==> src/rtl/piso_serializer.sv <==
// Parallel-in/serial-out serializer with a one-word holding buffer so that
// consecutive words leave back-to-back on the serial link.
module piso_serializer #(
  parameter int unsigned WIDTH      = 12,
  parameter bit          LSB_FIRST  = 1'b1,
  parameter bit          IDLE_LEVEL = 1'b0
) (
  input  logic             CLK,
  input  logic             rst_n,
  input  logic [WIDTH-1:0] data_in,
  input  logic             load,
  output logic             ready,
  input  logic             send,
  output logic             data_out,
  output logic             frame,
  output logic             done,
  output logic             busy,
  output logic             overrun
);

  localparam int unsigned CW = $clog2(WIDTH);
  localparam logic [CW-1:0] LAST = CW'(WIDTH - 1);

  localparam logic [1:0] ST_IDLE  = 2'd0;
  localparam logic [1:0] ST_PEND  = 2'd1;
  localparam logic [1:0] ST_SHIFT = 2'd2;

  logic [1:0]       state, state_nxt;
  logic [WIDTH-1:0] hold_q, hold_q_nxt;
  logic             hold_v, hold_v_nxt;
  logic [WIDTH-1:0] shreg, shreg_nxt;
  logic [CW-1:0]    cnt, cnt_nxt;
  logic             data_out_nxt;
  logic             frame_nxt;
  logic             done_nxt;
  logic             overrun_nxt;
  logic [CW-1:0]    idx;
  logic             active;

  assign active = (state == ST_SHIFT);
  assign ready  = ~hold_v;
  assign busy   = active | hold_v;

  // Bit order is fixed at elaboration; index walks up or down the shifter.
  assign idx = LSB_FIRST ? cnt : (LAST - cnt);

  // Next-state and next-output logic.
  always_comb begin
    state_nxt    = state;
    hold_q_nxt   = hold_q;
    hold_v_nxt   = hold_v;
    shreg_nxt    = shreg;
    cnt_nxt      = cnt;
    data_out_nxt = data_out;
    frame_nxt    = 1'b0;
    done_nxt     = 1'b0;
    overrun_nxt  = load & hold_v;

    if (load && !hold_v) begin
      hold_q_nxt = data_in;
      hold_v_nxt = 1'b1;
    end

    case (state)
      ST_IDLE: begin
        data_out_nxt = IDLE_LEVEL;
        if (hold_v_nxt) state_nxt = ST_PEND;
      end
      ST_PEND: begin
        // Buffer is full here, so no load can collide with the transfer.
        data_out_nxt = IDLE_LEVEL;
        shreg_nxt    = hold_q;
        cnt_nxt      = '0;
        hold_v_nxt   = 1'b0;
        state_nxt    = ST_SHIFT;
      end
      ST_SHIFT: begin
        if (send) begin
          data_out_nxt = shreg[idx];
          frame_nxt    = 1'b1;
          if (cnt == LAST) begin
            done_nxt = 1'b1;
            if (hold_v) begin
              shreg_nxt  = hold_q;
              cnt_nxt    = '0;
              hold_v_nxt = 1'b0;
            end else begin
              state_nxt = hold_v_nxt ? ST_PEND : ST_IDLE;
            end
          end else begin
            cnt_nxt = cnt + CW'(1);
          end
        end
      end
      default: begin
        state_nxt = ST_IDLE;
      end
    endcase
  end

  always_ff @(posedge CLK or negedge rst_n) begin
    if (!rst_n) begin
      state    <= ST_IDLE;
      hold_q   <= '0;
      hold_v   <= 1'b0;
      shreg    <= '0;
      cnt      <= '0;
      data_out <= IDLE_LEVEL;
      frame    <= 1'b0;
      done     <= 1'b0;
      overrun  <= 1'b0;
    end else begin
      state    <= state_nxt;
      hold_q   <= hold_q_nxt;
      hold_v   <= hold_v_nxt;
      shreg    <= shreg_nxt;
      cnt      <= cnt_nxt;
      data_out <= data_out_nxt;
      frame    <= frame_nxt;
      done     <= done_nxt;
      overrun  <= overrun_nxt;
    end
  end

endmodule
==> config.mk <==
export PLATFORM = ihp-sg13g2
export DESIGN_NAME = piso_serializer
export DESIGN_NICKNAME = d
export VERILOG_FILES = /design/src/rtl/piso_serializer.sv
export SDC_FILE = /design/constraint.sdc
export NUM_CORES = 1
export LEC_CHECK = 0
export BUFFER_PORTS_ARGS = -buffer_cell sg13g2_buf_2
export CAP_MARGIN = 40
export CORE_MARGIN = 24
export CORE_UTILIZATION = 35
export DETAILED_ROUTE_END_ITERATION = 10
export GPL_TIMING_DRIVEN = 0
export PLACE_DENSITY_LB_ADDON = 0.08
export SYNTH_ARGS = -nofsm -noshare
export SYNTH_HDL_FRONTEND = slang
export SYNTH_SLANG_ARGS = --single-unit
==> constraint.sdc <==
create_clock -name CLK -period 2.8 [get_ports CLK]
set_input_delay 0.56 -clock CLK [delete_from_list [all_inputs] [get_ports CLK]]
set_output_delay 0.56 -clock CLK [all_outputs]
set_load 0.03 [all_outputs]
# Word-level counts from Yosys, hierarchy flattened
# Cells that the tools add are included.
# classes
addsub	1
n_mul	0
n_div	0
order_cmp	1
eq_ne	9
n_shift	0
mux	28
n_bitwise	3
n_reduce_logical	10
# op_table
op	count
$mux W12	3
$pmux W12 S2	1
$mux W1	12
$mux W4	3
$mux W2	4
$ne A2 B2 Y1 const B	4
$pmux W4 S2	1
$reduce_and A4 Y1	2
$pmux W2 S3	1
$lt A4 B5 Y1 const B	1
$add A4 B1 Y4 const B	1
$bmux W1 S4	1
$eq A4 B4 Y1 const B	1
$pmux W1 S2	2
$reduce_bool A2 Y1	2
$ne A3 B3 Y1 const B	1
$reduce_and A3 Y1	1
$eq A2 B1 Y1 const B	1
$eq A2 B2 Y1 const B	1
$logic_not A2 Y1	1
$ne A2 B1 Y1 const B	1
$reduce_and A2 Y1	1
$reduce_or A2 Y1	1
$and A1 B1 Y1	1
other kinds (4)	4
# totals
regBits	35
latch_bits	0
mem_bits_rw	0
romBits	0
input_bits	16
out_inout_bits	6
wordCells	61
memories	0

# Logic depth before layout (Yosys ltp)
# logic_depth
ltp_word	8
depth_mapped	6

# Least setup slack after synthesis
# OpenSTA, ideal clock, no wires.
# synth_path
path_kind	in2reg
from	input send
to	register shreg[7]
setup_ns	0.118
arrival_time_ns	1.284
required_ns	2.682
setup_slack_ns	1.398
path_stages	5
path_buffers	1
cell_sequence	nand3b_1 > nor4_2 > a21oi_2 > buf_8 > mux2_1
# synth_between
elab_chain_len	2
# synth_rtl
element	line	text
start: declaration	13	input logic send,
$ne A2 B2 Y1 (no line)	n/a	
$reduce_and A4 Y1 (no line)	n/a	
end signal: assignment	116	shreg <= shreg_nxt;
end: declaration	31	logic [WIDTH-1:0] shreg, shreg_nxt;
# No other way between the ends.
# A chain may end at the register's enable or synchronous reset.

# Worst setup path after layout
# layout_path
from	input send
to	register shreg[9]
# Same word-level chain as after synthesis.

==> summary.txt <==
Detailed routing
  • DR pass1 iterations: 2
  • WL/cell: 29.2 um
  • Metal3 WL post-DR: 2150 um
  • Highest routed layer: Metal4
  • DRC viols: 0
  • Routed length on Metal4: 26 um
  • DR vias: 924
  • Metal2 Wirelength: 2200 um
  • Initial DRC Count: 42
  • Antenna-violating nets left: 0
  • DR vias/cell: 6.16
  • WL final: 4370 um

Power
  • Lkg Pwr: 280 nW
  • Pwr Density: 561 nW/um2
  • Maximum VDD drop: 3.77 mV

Critical path
  • Reg2Reg Depth: 7
  • Worst path required time: 2.91 ns
  • Crit path largest cell delay: 0.23 ns
  • Arr. time, crit path: between 1.5 and 2 ns
  • CP max stage cell: nand3b_1
  • Worst path cell trace: buf_2 > nand3b_1 > nor4_2 > a21oi_2 > buf_8 > buf_1 > mux2_1
  • CP max FO: 8
  • Crit. End Element: register
  • Crit path launch type: primary input
  • WS Path Type: primary input to register

Cells and area
  • Share of layout cells above drive strength 1: 24.7%
  • Multi-input gate area: 936 um2
  • Final Cell Area: 3120 um2
  • Area Growth Syn to Fin: 15.0%
  • Combined flip-flop and latch cell area: 1710 um2
  • Fin nets: 163
  • Antenna diodes: 0
  • Filler cells: 433
  • Fin cells: 150

Placed design
  • Port Buf Inserts: 21
  • Dpl hpwl: about 3200 um
  • Place WS: 0.941 ns
  • Dpl cells: about 140
  • Area of placed instances: 2970 um2
  • RD Place Congestion: 0.463

STA
  • Setup tns final: 0 ns
  • Fmax: 0.622 GHz
  • Final period utilization: 57.4%
  • Final Hold Fails: 0
  • Final WS setup: 1.19 ns
  • Clock period minus worst slack: 1.61 ns
  • Clock Skew: between 0.003 and 0.004 ns
  • Worst hold slack: 0.254 ns
  • Pins over their fanout limit: 0
  • Slew headroom: 89.5%
  • Slew @ Worst Pin: 0.263 ns
  • RSZ-0062 raised after global routing: no
  • Final setup fails: 0
  • Slew Limit Fails: 0

Synth
  • Syn Area/Cell: approximately 25 um2
  • Mapped cell area: 2720 um2
  • Cell count after synthesis: 107
  • Register bit total from synthesis: 35
  • Ys Warns: 1
  • Synth cell types: 25
  • Post-synth net total: about 120
  • Sequential element share of the synthesized area: 63.1%

Min path
  • Hold WC Path Type: register to register
  • Hold Path Cell Cnt: 1

Floorplanning
  • Die H: approximately 140 um
  • # Taps: 0
  • Die W: 136 um
  • Core area: 7300 um2
  • Initial Util: 37.2%
  • Row count: 22
  • Die area: 18500 um2
  • Io pins: 22

Global route
  • Vias in the first global route: 1069
  • GRT Overall Usage: 3.64%
  • First-pass GRT wire length: 6880 um
  • Largest net degree at the start of global routing: 9
  • Initial antenna violation count: 0
  • GR Overflow Total: 0

Clock tree
  • Hold buffer count at cts: 0
  • Post-CTS Resized: 0
  • Clock root buffer master: buf_4
  • Worst-Skew Late Latency: ~0.22 ns
  • Clk slew on worst S/H paths: ~0.04 ns
  • Clock buffer depth: 2
  • # H-tree levels: 3
  • Cts bufs inserted: 9
  • Post-CTS Setup Bufs: 0
  • Clock sink count: 35
  • TritonCTS clock tree: built

Outcome
  • Status: finished, final reports clean

Flow run
  • Max-capacitance violation count: 0
==> layout by cell type (no fill, tap or decap), types with 3 or more instances in the layout <==
cell type,Yosys,routed
dfrbpq_1,35,35
buf_2,1,22
mux2_1,22,22
inv_1,5,10
buf_1,1,9
buf_4,0,9
nor2b_1,5,5
a21oi_1,5,5
nor3_1,4,4
nand2b_1,3,3
nand2_1,3,3
mux4_1,3,3
mux2_2,3,3
==> stage by stage <==
step	power, W	util [%]
after detailed placement	0.00152	40.6
after CTS	0.00177	42.8
after global placement	0.00151	39.8
after global routing	0.00185	42.8
after floorplan	0.00140	-
final	0.00175	42.8
==> critical path, delay by kind of cell <==
kind	cells	cell delay (ns)
mux	1	0.18
simple gates	2	0.42
buf+inv	3	0.39
compound gates	1	0.16
==> cells by family (layout without fill, tap and decap cells) <==
| family | Yosys count | after routing | share of synthesized area [%] |
|---|---|---|---|
| flip-flops | 35 | 35 | 63.1 |
| multiplexers | 28 | 28 | 21.1 |
| AO/OA/AOI/OAI | 11 | 11 | 4.47 |
| AND/OR/NAND/NOR | 25 | 25 | 8.88 |
| buffers and inverters | 8 | 51 | 2.47 |
==> area by class of cell <==
| type | instances | share of cell area (%) |
|---|---|---|
| sequential | 35 | 54.9 |
| multi-input combinational | 64 | 30.0 |
| timing repair buffer | 29 | 7.96 |
| clock buffer | 9 | 4.18 |
| buffer | 3 | 1.28 |
| clock inverter | 5 | 0.871 |
| inverter | 5 | 0.871 |
==> cell usage after synthesis <==
| library cell | count | area (um2) |
|---|---|---|
| a21o_1 | 1 | 12.7 |
| a21oi_1 | 5 | 45.4 |
| a21oi_2 | 1 | 14.5 |
| a221oi_1 | 2 | 29.0 |
| a22oi_1 | 1 | 10.8 |
| and2_1 | 1 | 9.07 |
| buf_1 | 1 | 7.26 |
| buf_2 | 1 | 9.07 |
| buf_8 | 1 | 23.6 |
| dfrbpq_1 | 35 | 1710 |
| inv_1 | 5 | 27.2 |
| mux2_1 | 22 | 399 |
| mux2_2 | 3 | 59.9 |
| mux4_1 | 3 | 114 |
| nand2_1 | 3 | 21.8 |
| nand2b_1 | 3 | 27.2 |
| nand3b_1 | 2 | 25.4 |
| nand4_1 | 1 | 10.9 |
| nor2_1 | 2 | 14.5 |
| nor2b_1 | 5 | 45.4 |
| nor3_1 | 4 | 36.3 |
| nor4_1 | 1 | 10.9 |
| nor4_2 | 1 | 21.8 |
| o21ai_1 | 1 | 9.07 |
| or2_1 | 2 | 18.1 |
==> layer usage <==
metal,track usage (%),vias to the layer above
Metal3,6.24,4
Metal5,0,-
Metal2,8.56,418
Metal1,-,502
Metal4,0,0
==> final timing paths <==
| kind | from | to | slack [ns] |
|---|---|---|---|
| worst max-delay path | send | shreg[9] | 1.19 |
| worst min-delay path | state[0] | state[0] | 0.25 |
| worst max register to register | state[0] | shreg[9] | 1.27 |
| worst min register to register | state[0] | state[0] | 0.25 |
| max in group asynchronous | rst_n | hold_q[3] | 1.78 |
| min in group asynchronous | rst_n | shreg[11] | 0.72 |
==> power breakdown <==
group          internal, W  switching, W
clock             0.000123      0.000122
combinational     0.000266      0.000167
sequential        0.000989     0.0000857
==> state kept, by name (all words and copies together), names as in the netlist <==
| signal | flops |
|---|---|
| hold_q | 12 |
| shreg | 12 |
| cnt | 4 |
| state | 2 |
| data_out | 1 |
| done | 1 |
| frame | 1 |
| hold_v | 1 |
| overrun | 1 |
Power figures use the tool's default switching activity.
